==> src/rtl/prbs9_pkg.sv <==
// prbs9_pkg: shared types and constants for the PRBS9 (x^9 + x^5 + 1)
// checker family.
package prbs9_pkg;

  // Checker acquisition states.
  typedef enum logic [1:0] {
    FILL,
    HUNT,
    LOCKED
  } prbs9_state_e;

  // Register length and feedback taps: bit[n] = bit[n-9] ^ bit[n-5].
  localparam int unsigned PRBS9_LEN   = 9;
  localparam int unsigned PRBS9_TAP_A = 8;
  localparam int unsigned PRBS9_TAP_B = 4;

  // Default lock/loss tuning.
  localparam int unsigned PRBS9_LOCK_CNT_DEF = 16;
  localparam int unsigned PRBS9_LOSS_WIN_DEF = 64;
  localparam int unsigned PRBS9_LOSS_THR_DEF = 8;

  // Next PRBS9 bit predicted from the current shift register contents.
  function automatic logic prbs9_predict(input logic [PRBS9_LEN-1:0] sr);
    return sr[PRBS9_TAP_A] ^ sr[PRBS9_TAP_B];
  endfunction

endpackage

==> src/rtl/prbs9_err_window.sv <==
// prbs9_err_window: loss-of-lock observation window. Counts valid bits and
// errors inside a LOSS_WIN-bit window and raises a combinational 'loss'
// strobe on the bit that brings the window error count to LOSS_THR.
module prbs9_err_window
  import prbs9_pkg::*;
#(
  parameter int unsigned LOSS_WIN = PRBS9_LOSS_WIN_DEF,
  parameter int unsigned LOSS_THR = PRBS9_LOSS_THR_DEF
) (
  input  logic clk,
  input  logic rst,
  input  logic clear,
  input  logic step,
  input  logic err,
  output logic loss
);

  localparam int unsigned WIN_W = (LOSS_WIN > 1) ? $clog2(LOSS_WIN + 1) : 1;
  localparam int unsigned THR_W = (LOSS_THR > 1) ? $clog2(LOSS_THR + 1) : 1;

  logic [WIN_W-1:0] win_q, win_d, win_inc;
  logic [THR_W-1:0] werr_q, werr_d, werr_inc;
  logic             win_end;

  // Window bookkeeping: a loss or a completed window both restart counting.
  always_comb begin
    win_inc  = win_q + WIN_W'(1);
    werr_inc = werr_q + THR_W'(err);
    loss     = step && (werr_inc >= THR_W'(LOSS_THR));
    win_end  = step && (win_inc == WIN_W'(LOSS_WIN));
    win_d    = win_q;
    werr_d   = werr_q;
    if (clear) begin
      win_d  = '0;
      werr_d = '0;
    end else if (step) begin
      if (loss || win_end) begin
        win_d  = '0;
        werr_d = '0;
      end else begin
        win_d  = win_inc;
        werr_d = werr_inc;
      end
    end
  end

  // Window counter registers.
  always_ff @(posedge clk) begin
    if (rst) begin
      win_q  <= '0;
      werr_q <= '0;
    end else begin
      win_q  <= win_d;
      werr_q <= werr_d;
    end
  end

endmodule

==> config.mk <==
export PLATFORM = asap7
export DESIGN_NAME = prbs9_err_window
export DESIGN_NICKNAME = d
export VERILOG_FILES = /design/src/rtl/prbs9_pkg.sv /design/src/rtl/prbs9_err_window.sv
export SDC_FILE = /design/constraint.sdc
export NUM_CORES = 1
export LEC_CHECK = 0
export BUFFER_PORTS_ARGS = -buffer_cell BUFx2_ASAP7_75t_R
export CORE_AREA = 3 3 7.3 7.5
export CORNER = TC
export CTS_CLUSTER_SIZE = 25
export DETAILED_ROUTE_END_ITERATION = 10
export DIE_AREA = 0 0 10.3 10.5
export GPL_TIMING_DRIVEN = 0
export SYNTH_ARGS = -nofsm -noshare
export SYNTH_HDL_FRONTEND = slang
export SYNTH_SLANG_ARGS = --single-unit
==> constraint.sdc <==
# times in ps, capacitances in fF
create_clock -name clk -period 220 [get_ports clk]
set_input_delay 22 -clock clk [delete_from_list [all_inputs] [get_ports clk]]
set_output_delay 22 -clock clk [all_outputs]
set_load 0.5 [all_outputs]
**Yosys cells after proc, flatten, opt, wreduce, memory -nomap -nowiden**

Cells that the tools add are included.

- Add/subtract/negate cells: 2
- Magnitude comparators: 1
- Equality and inequality tests: 1
- Muxes and demuxes: 2
- Reductions and logical operators: 4

Operator list:

| kind | count |
|---|---|
| $add A7 B1 Y7 const B | 1 |
| $eq A7 B7 Y1 const B | 1 |
| $mux W7 | 1 |
| $add A4 B1 Y4 | 1 |
| $ge A4 B4 Y1 const B | 1 |
| $mux W4 | 1 |
| $logic_and A1 B1 Y1 | 2 |
| $reduce_or A2 Y1 | 1 |
| $logic_or A1 B1 Y1 | 1 |

- Bits in registers: 11
- Bits of input ports: 5
- Word-level logic and storage cells: 12

**Longest topological paths before layout**

Gate-level depths: netlist (run 1).

- Depth after elaboration: 5
- Gate-level depth with buffers: 4
- Gate-level depth less buffers: 4

**Least setup slack after synthesis (run 1)**

OpenSTA, ideal clock, no wires.

- Path kind: flip-flop to flip-flop
- Start: register werr_q[0]
- End: register win_q[6]
- Arrival: 172.8 ps
- Required time: 199.9 ps
- Setup slack: 27.0 ps
- Cell stages (with the launch flop): 5
- Path through: DFFHQNx1 -> NOR2x1 -> AND4x1 -> OA31x2 -> OA211x2

- Longest elaborated chain between the ends: 5

Ends and longest elaborated chain:

| item | RTL line | text |
|---|---|---|
| start, declared | prbs9_err_window.sv:22 | `logic [THR_W-1:0] werr_q, werr_d, werr_inc;` |
| start signal, assigned | prbs9_err_window.sv:54 | `werr_q <= werr_d;` |
| $add A4 B1 Y4 | prbs9_err_window.sv:28 | `werr_inc = werr_q + THR_W'(err);` |
| $ge A4 B4 Y1 | prbs9_err_window.sv:29 | `loss = step && (werr_inc >= THR_W'(LOSS_THR));` |
| $logic_and A1 B1 Y1 | prbs9_err_window.sv:29 |  |
| $logic_or A1 B1 Y1 | prbs9_err_window.sv:37 | `if (loss \|\| win_end) begin` |
| $mux W7 | prbs9_err_window.sv:37 |  |
| end signal, assigned | prbs9_err_window.sv:53 | `win_q <= win_d;` |
| end, declared | prbs9_err_window.sv:21 | `logic [WIN_W-1:0] win_q, win_d, win_inc;` |

No other way between the ends.
A chain may end at the register's enable or synchronous reset.

**Worst setup path in the final report (run 1)**

- Start: register werr_q[0]
- End: output loss

- Longest elaborated chain between the ends: 3

Ends and longest elaborated chain:

| item | RTL line | text |
|---|---|---|
| $add A4 B1 Y4 | prbs9_err_window.sv:28 |  |
| $ge A4 B4 Y1 | prbs9_err_window.sv:29 |  |
| $logic_and A1 B1 Y1 | prbs9_err_window.sv:29 |  |
| end, declared | prbs9_err_window.sv:15 | `output logic loss` |

No other way between the ends.

==> impl_results.md, run 1 <==
* Detailed-route DRC error count at 0
* CP arrival at 219 ps
* Setup TNS Final at -20.8 ps
* Overall power at 0.105 mW
* Initial drt markers at 13
* Layout Cells excl Fill at 98
* Design area at 9.45 um2
* Die width at 10.3 um
* Worst hold path type: in2reg
* CTS HTree Levels at 1
* Lkg Pwr at 7.95 nW
* Synth Warn # at 1
* Req. time, crit path at 198 ps
* Power density cells at 11200 nW/um2
* Cell count after placement at 92
* Chip height at 10.5 um
* Total length of routed M4 wires at 12 um
* Worst vdd ir at 2.38 mV
* Max FO, Critical Path at 4
* Synth async-reset ratio at 0%
* DR pass1 iterations at 2
* Ys flop type: DFFHQNx1
* Worst setup margin at -20.8 ps
* Clock sinks at 11
* CP peak stage delay at 64 ps
* Slew headroom at 83.5%
* Layout overhead on the synthesized area at 22.3%
* Crit-path slowest cell: DFFHQNx1
* Synthesized flop and latch total at 11
* Max Fclk at 4.15 GHz
* CP startpoint kind: register
* WL final at 119 um
* Mapped Cells at 57
* Final ANT Viol Nets at 0
* Fill cells at 96
* Starting density of the core at 44.7%
* Pre-CTS WS at 7.81 ps
* GRT Util Overall at 1.48%
* Die ar. at 108 um2
* Final setup violation count at 1
* Final GP Congestion at 0.481
* Vias in the first global route at 467
* Root buf cell: BUFx2
* Syn nets at 62
* First-pass GRT wire length at 200 um
* Largest net degree at the start of global routing at 7
* Worst-path clk slew at 21 ps
* CP Launch Point: werr_q[0]
* Core ar. at 17.3 um2
* Ant. Diodes at 0
* Post-Route Skew at 2.45 ps
* Synth Cell Area at 7.73 um2
* Congestion Overflow GR at 0
* Hold Buf Count CTS at 0
* RSZ-0062 raised after global routing: true
* Status: finished, violations left
* Yosys cell types at 19
* Maximum clock insertion buffer count at 2
* Hold path start: clear
* DP Area at 8.97 um2
* Final Hold Vio Count at 0
* Via density at 4.94
* Fin. max-slew vios at 0
* Via count at 484
* Synthesized area per cell at 0.136 um2
* Final worst path period share at 109%
* Post-synthesis sequential area ratio at 41.5%
* Final core utilization at 54.7%
* Reg-to-Reg Start: werr_q[0]
* DR WL/cell at 1.21 um
* Ports at 6
* Share of cells above drive strength 1 at 38.2%
* M3 wire len at 55 um
* M2 WL at 44 um
* Clock network latency to the later pin of the worst-skew pair at 40 ps
* IO buf count at 5
* TritonCTS clock tree: built
* CTS buffer count at 3
* Failing checks: setup timing
* Worst Setup End Kind: output port
* Num rows at 15
* Fin nets at 74
* Worst path cell trace: OR2x2 > OA31x2 > OR3x1 > INVx1 > BUFx3
* Setup Crit Path Kind: reg2out
* Min cycle time layout at 241 ps
* Worst hold slack at 3.62 ps
* Worst-Margin Slew at 52.7 ps
* Max Cap Viol at 0
* HPWL Detailed at 94.6 um
-- cells by family after synthesis --
kind of cell | synth area share, %
DFF | 41.5
xor gates and xnor gates | 10.4
and+or+nand+nor | 29.8
buffers and inverters | 5.66
AOI/OAI and AO/OA | 12.6
-- flip-flops by register name, indices dropped and copies added, names as in the netlist --
name    cells
win_q       7
werr_q      4
-- metal layers --
layer | GRT usage (%) | vias to the layer above | share of wire (%)
M1 | - | 216 | -
M2 | 2.63 | 245 | 37
M3 | 2.57 | 16 | 46
M4 | 1.23 | 7 | 10
M5 | 0.895 | 0 | 5.9
M6 | 0 | 0 | 0
M7 | 0 | - | 0
-- layout by cell type (no fill, tap or decap) --
master     n
DFFHQNx1  11
INVx1      8
BUFx2      8
AND3x1     5
NOR2x1     4
AND4x1     4
OR3x1      4
AND2x2     3
XNOR2x2    3
BUFx3      3
OA31x2     2
OR4x1      2
XOR2x2     2
OAI21x1    2
INVx4      1
OR2x2      1
NAND2x1    1
OA21x2     1
OA211x2    1
OR4x2      1
AO21x1     1
-- synth_stat cells, types with 2 or more instances --
library cell  instances  area (um2)
AND3x1                5       0.437
OR4x1                 2       0.204
XNOR2x2               3       0.481
AND4x1                4       0.408
OR3x1                 4       0.350
INVx1                 8       0.350
DFFHQNx1             11        3.21
AND2x2                3       0.262
OA31x2                2       0.437
XOR2x2                2       0.321
NOR2x1                4       0.350
OAI21x1               2       0.233
-- final timing paths --
| check | slack [ps] | endpoint | cells past startpoint |
|---|---|---|---|
| worst max register to register | 10 | win_q[6] | 5 |
| worst max-delay path | -21 | loss | 5 |
| worst min-delay path | 4 | werr_q[3] | 3 |
| worst min register to register | 67 | werr_q[3] | 2 |
-- report_power, final --
group | total (mW) | internal [mW] | leakage (nW) | switching [mW]
Clock | 0.0377 | 0.0184 | 0.273 | 0.0193
Combinational | 0.00719 | 0.00352 | 5.26 | 0.00366
Sequential | 0.0606 | 0.0597 | 2.41 | 0.000840
Total | 0.105 | 0.0817 | 7.95 | 0.0238
-- worst max-delay path: cells and delay by family (launching register included) --
| family | cells | cell delay (ps) |
|---|---|---|
| DFF | 1 | 64 |
| and+or+nand+nor | 2 | 62 |
| buffers and inverters | 2 | 27 |
| AOI/OAI and AO/OA | 1 | 25 |
-- area by class of cell --
| cell class | count | area, um2 | share of cell area [%] |
|---|---|---|---|
| multi-input combinational | 37 | 4.08 | 43.2 |
| sequential | 11 | 3.21 | 34.0 |
| timing repair buffer | 7 | 0.554 | 5.86 |
| clock buffer | 4 | 0.292 | 3.09 |
| inverter | 9 | 0.437 | 4.63 |
| tap | 30 | 0.875 | 9.26 |
-- what timing repair did --
item / in CTS / in global routing
setup endpoints to repair: 1 / 1
resized for setup: 1 / 0
pin swaps: 2 / 1
setup buffers: 2 / 0
Note: power is estimated with default switching activity, not from simulation.
==> inputs of run 2 (changes only) <==
- ABC_AREA: not set -> 1
- CORE_AREA: 3 3 7.3 7.5 -> 3 3 7.9 8.1
- DIE_AREA: 0 0 10.3 10.5 -> 0 0 10.9 11.1
==> run 2 against run 1 <==
  * The run now ends clean
  * Critical path depth is the same
  * Synthesized cell count grew 39%
  * Cell count grew 35%
  * Combinational power grew 46%
  * Worst hold slack gained 14 ps
  * Non-clock buffer count grew 7
  * Design area grew 32%
==> impl_results.md, run 2 <==
* Status: finished, final reports clean
* CP startpoint kind: register
* Final Hold Vio Count at 0
* First-pass GRT wire length at 257 um
* Req. time, crit path at 198 ps
* Fin nets at 102
* Mapped Cells at 79
* Final GP Congestion at 0.444
* DP Area at 11.3 um2
* Synth top cells by count: 16 x NOR2x1, 11 x DFFHQNx1, 10 x NAND2x1, 8 x INVx1
* Crit path max-delay family: flip-flops
* M3 wire len at 77 um
* Worst-path clk slew at 21 ps
* Post-synthesis sequential area ratio at 32.3%
* Yosys cell types at 17
* Design area at 12.5 um2
* Overall power at 0.109 mW
* Fill cells at 138
* Max FO, Critical Path at 4
* Starting density of the core at 42.1%
* Final worst path period share at 97.8%
* Lkg Pwr at 10.6 nW
* Worst path cell trace: NOR2x2 > INVx2 > OAI21x1 > AOI21x1 > BUFx3
* Worst-Margin Slew at 75.2 ps
* End of the worst hold path: win_q[5]
* Most frequent cells in the layout: 16 x NOR2x1, 11 x DFFHQNx1, 10 x NAND2x1, 9 x BUFx3
* Worst hold path type: in2reg
* Hold path start: step
* Die width at 10.9 um
* CTS buffer count at 3
* IO buf count at 4
* Worst Hold Path Cells at 4
* Max reg flops at 7
* Clock sinks at 11
* Share of cells above drive strength 1 at 29.2%
* Post-Route Skew at 2.26 ps
* Congestion Overflow GR at 0
* Via density at 5.05
* Synthesized area per cell at 0.126 um2
* Worst Setup End Kind: output port
* Core ar. at 23.6 um2
* Min cycle time layout at 215 ps
* Synth area leaders: DFFHQNx1 32%, NOR2x1 14%, NAND3x1 11%, NAND2x1 8.8%, OAI21x1 8.2%
* Most common cell after layout, fill and taps aside: NOR2x1
* Worst reg2reg path depth at 7
* Largest Register: win_q
* Layout overhead on the synthesized area at 25.4%
* Die ar. at 121 um2
* Max Cap Viol at 0
* Reg2Reg Setup Slack at 9 ps
* CTS HTree Levels at 1
* DR WL/cell at 1.14 um
* Maximum clock insertion buffer count at 2
* WP buf/inv at 2
* Root buf cell: BUFx2
* Layout Cells excl Fill at 132
* Max layer used: M5
* Synth async-reset ratio at 0%
* Most frequent cell after synthesis: NOR2x1
* Largest net degree at the start of global routing at 9
* CP peak stage delay at 64 ps
* Reg-to-Reg Start: win_q[3]
* Biggest registers after layout: win_q: 7 flops, werr_q: 4 flops
* Cell count after placement at 119
* Synth top area share at 32.3%
* GRT Util Overall at 1.64%
* Worst vdd ir at 2.50 mV
* Power density cells at 8760 nW/um2
* Final setup violation count at 0
* M2 WL at 56 um
* CP Launch Point: werr_q[1]
* Clock network latency to the later pin of the worst-skew pair at 40 ps
* Hold Buf Count CTS at 0
* Detailed-route DRC error count at 0
* Vias in the first global route at 673
* Num rows at 18
* TritonCTS clock tree: built
* CP arrival at 193 ps
* Ys flop type: DFFHQNx1
* RSZ-0062 raised after global routing: true
* Yosys top cell by area: DFFHQNx1
* Slew headroom at 76.5%
* HPWL Detailed at 117 um
* Synthesized flop and latch total at 11
* Synth Warn # at 1
* Initial drt markers at 8
* Fin. max-slew vios at 0
* Max Fclk at 4.65 GHz
* Ant. Diodes at 0
* Synth Cell Area at 9.94 um2
* Via count at 667
* Stages on the worst setup path at 5
* DR pass1 iterations at 2
* Chip height at 11.1 um
* Syn nets at 84
* Crit-path slowest cell: DFFHQNx1
* Final ANT Viol Nets at 0
* Worst flop-to-flop path endpoint: win_q[1]
* WL final at 151 um
* Ports at 6
* Setup Crit Path Kind: reg2out
* Total length of routed M4 wires at 6 um
==> run 2: cell families after synthesis <==
kind of cell	synth area share, %
flops	32.3
xor+xnor	1.61
compound gates	16.6
buf+inv	5.87
simple gates	43.7
==> run 2: worst max-delay path by stage <==
stage | slack (ps) | end
after floorplan | 0.6 | werr_q[0]
after global placement | -13 | win_q[4]
after detailed placement | -13 | win_q[3]
after CTS | 1 | loss
after global routing | -5 | loss
final | 5 | loss
==> run 2: area by class of cell <==
class	instances	area, um2	share of cell area [%]
plain buffers	1	0.117	0.936
clock buffers	4	0.292	2.34
inverters	10	0.496	3.98
multi-input cells	57	6.15	49.4
flip-flops and latches	11	3.21	25.7
well taps	36	1.05	8.42
repair buffers	13	1.15	9.24
==> run 2: power breakdown <==
part,internal [mW],switching [mW],leakage [nW]
clock network,0.0184,0.0200,0.273
registers,0.0596,0.000650,2.41
logic,0.00435,0.00614,7.94
total,0.0824,0.0268,10.6
==> run 2: through the flow <==
step	TNS [ps]	setup WS [ps]	hold slack (ps)	utilization [%]
CTS	0	1.48	17.5	52.0
global route	-4.56	-4.56	19.7	52.8
floorplan	0	0.574	54.1	-
finish	0	4.73	17.8	52.8
detailed placement	-116	-13.3	62.0	47.8
global placement	-111	-12.7	63.1	47.8
==> run 2: tightest hold or removal path, cell delays in order <==
cell	delay (ps)
BUFx4f	17
AOI21x1	11
NAND2x1	11
NOR2x1	11
==> run 2: metal layers <==
| layer | vias to the layer above | GRT usage, % |
|---|---|---|
| M7 | - | 0 |
| M6 | 0 | 0 |
| M5 | 0 | 1.13 |
| M4 | 10 | 0.780 |
| M3 | 14 | 3.29 |
| M2 | 358 | 2.83 |
| M1 | 285 | - |
==> run 2: repair_timing <==
action | 4_1_cts | 5_1_grt
endpoints found under the setup margin | 10 | 7
pin swaps | 2 | 0
gates resized for setup | 2 | 1
setup buffers | 7 | 2
==> inputs of run 3 (changes only) <==
- REMOVE_ABC_BUFFERS: not set -> 1
- TNS_END_PERCENT: not set -> 20
==> run 3 against run 2 <==
  * Critical path depth stayed put
  * First-iteration DRC count fell by 25%
  * Setup slack improved by 1.6 ps
  * Sequential power about the same
  * Fmax grew 0.77%
  * Largest power group unchanged
  * Largest cell class unchanged
  * Non-clock buffer count is 2 higher
  * Flip-flop and latch count did not move
  * Routed wire length rose by 4.6%
  * Worst hold slack improved by 7.0 ps
  * Combinational power is 5% lower
  * Core utilization increased by 0.49 points
==> impl_results.md, run 3 (synthesis results as in run 2) <==
* Layout overhead on the synthesized area at 26.5%
* CTS buffer count at 3
* Congestion Overflow GR at 0
* Final setup violation count at 0
* Worst vdd ir at 3.79 mV
* Final GP Congestion at 0.445
* Cell count after placement at 119
* Clock sinks at 11
* Ports at 6
* GRT Util Overall at 1.67%
* Largest net degree at the start of global routing at 9
* CP peak stage delay at 64 ps
* Final ANT Viol Nets at 0
* Worst-path clk slew at 22 ps
* Vias in the first global route at 636
* Max Fclk at 4.68 GHz
* Via density at 4.90
* Fin nets at 104
* Worst-Margin Slew at 74.8 ps
* Final worst path period share at 97.1%
* Fin. max-slew vios at 0
* Die ar. at 121 um2
* Worst reg2reg path depth at 7
* Max FO, Critical Path at 4
* Crit-path slowest cell: DFFHQNx1
* Biggest registers after layout: win_q: 7 flops, werr_q: 4 flops
* Largest Register: win_q
* CP startpoint kind: register
* RSZ-0062 raised after global routing: true
* Via count at 657
* DR pass1 iterations at 3
* Crit path max-delay family: flip-flops
* Max reg flops at 7
* Clock network latency to the later pin of the worst-skew pair at 41 ps
* Detailed-route DRC error count at 0
* Setup Crit Path Kind: reg2out
* Die width at 10.9 um
* Pre-CTS WS at -14.0 ps
* Max Cap Viol at 0
* Maximum clock insertion buffer count at 2
* WP buf/inv at 2
* Final core utilization at 53.3%
* Worst setup margin at 6.38 ps
* WL final at 158 um
* Stages on the worst setup path at 5
* Req. time, crit path at 198 ps
* Hold Buf Count CTS at 0
* Initial drt markers at 6
* Min cycle time layout at 214 ps
* Power density cells at 8700 nW/um2
* Share of cells above drive strength 1 at 29.6%
* Overall power at 0.109 mW
* Most common cell after layout, fill and taps aside: NOR2x1
* Root buf cell: BUFx2
* First-pass GRT wire length at 257 um
* Worst Setup End Kind: output port
* Post-Route Skew at 2.10 ps
* Setup TNS Final at 0 ps
* Status: finished, final reports clean
* Ant. Diodes at 0
* Starting density of the core at 42.1%
* Num rows at 18
* Worst path cell trace: NOR2x2 > INVx2 > OAI21x1 > AOI21x1 > BUFx3
* Core ar. at 23.6 um2
* DR WL/cell at 1.18 um
* Worst Hold Path Cells at 4
* CP arrival at 192 ps
* IO buf count at 5
* Slew headroom at 76.6%
* Worst hold path type: in2reg
* CTS HTree Levels at 1
* Final Hold Vio Count at 0
* Chip height at 11.1 um
* Layout Cells excl Fill at 134
* Most frequent cells in the layout: 16 x NOR2x1, 11 x BUFx3, 11 x DFFHQNx1, 10 x NAND2x1, 8 x BUFx2
* TritonCTS clock tree: built
* HPWL Detailed at 117 um
* Lkg Pwr at 11.0 nW
==> run 3: metrics by stage <==
stage	hold slack [ps]	cell area, um2
after global placement	62.7	11.2
after detailed placement	62.3	11.2
after global routing	27.1	12.6
final	24.9	12.6
after CTS	25.1	12.2
after floorplan	38.6	9.83
==> run 3: where the power goes <==
group / total, mW / switching [mW] / internal [mW]
logic: 0.00993 / 0.00609 / 0.00384
clock network: 0.0393 / 0.0209 / 0.0184
registers: 0.0603 / 0.000661 / 0.0596
==> run 3: worst register-to-register path, stage by stage, from the launching register on <==
cell and delay [ps]:
DFFHQNx1 67, NOR2x2 25, NAND2x1 21, NOR2x1 17, NAND2x1 16, AOI21x1 17, BUFx3 27, NOR2x1 11
==> run 3: final cells by class <==
| type | count | area, um2 |
|---|---|---|
| multi-input combinational | 57 | 6.15 |
| sequential | 11 | 3.21 |
| timing repair buffer | 16 | 1.40 |
| clock buffer | 4 | 0.292 |
| inverter | 10 | 0.481 |
| fill | 138 | 11.0 |
| tap | 36 | 1.05 |
==> run 3: final timing paths <==
path                   from  slack [ps]        end
hold / removal         step          25   win_q[5]
setup / recovery  werr_q[1]           6       loss
hold reg to reg    win_q[6]          63   win_q[6]
setup reg to reg   win_q[3]           8  werr_q[0]
==> run 3: layer usage <==
layer	global-route usage, %	wire [um]	up-vias
M1	-	-	289
M2	3.16	64	340
M3	3.11	77	19
M4	0.780	7	9
M5	1.13	9	0
M6	0	0	0
M7	0	0	-
==> run 3: what timing repair did <==
action / CTS / global route
setup buffers: 7 / 4
setup endpoints to repair: 10 / 6
gates resized for setup: 2 / 0
pin swaps: 3 / 1
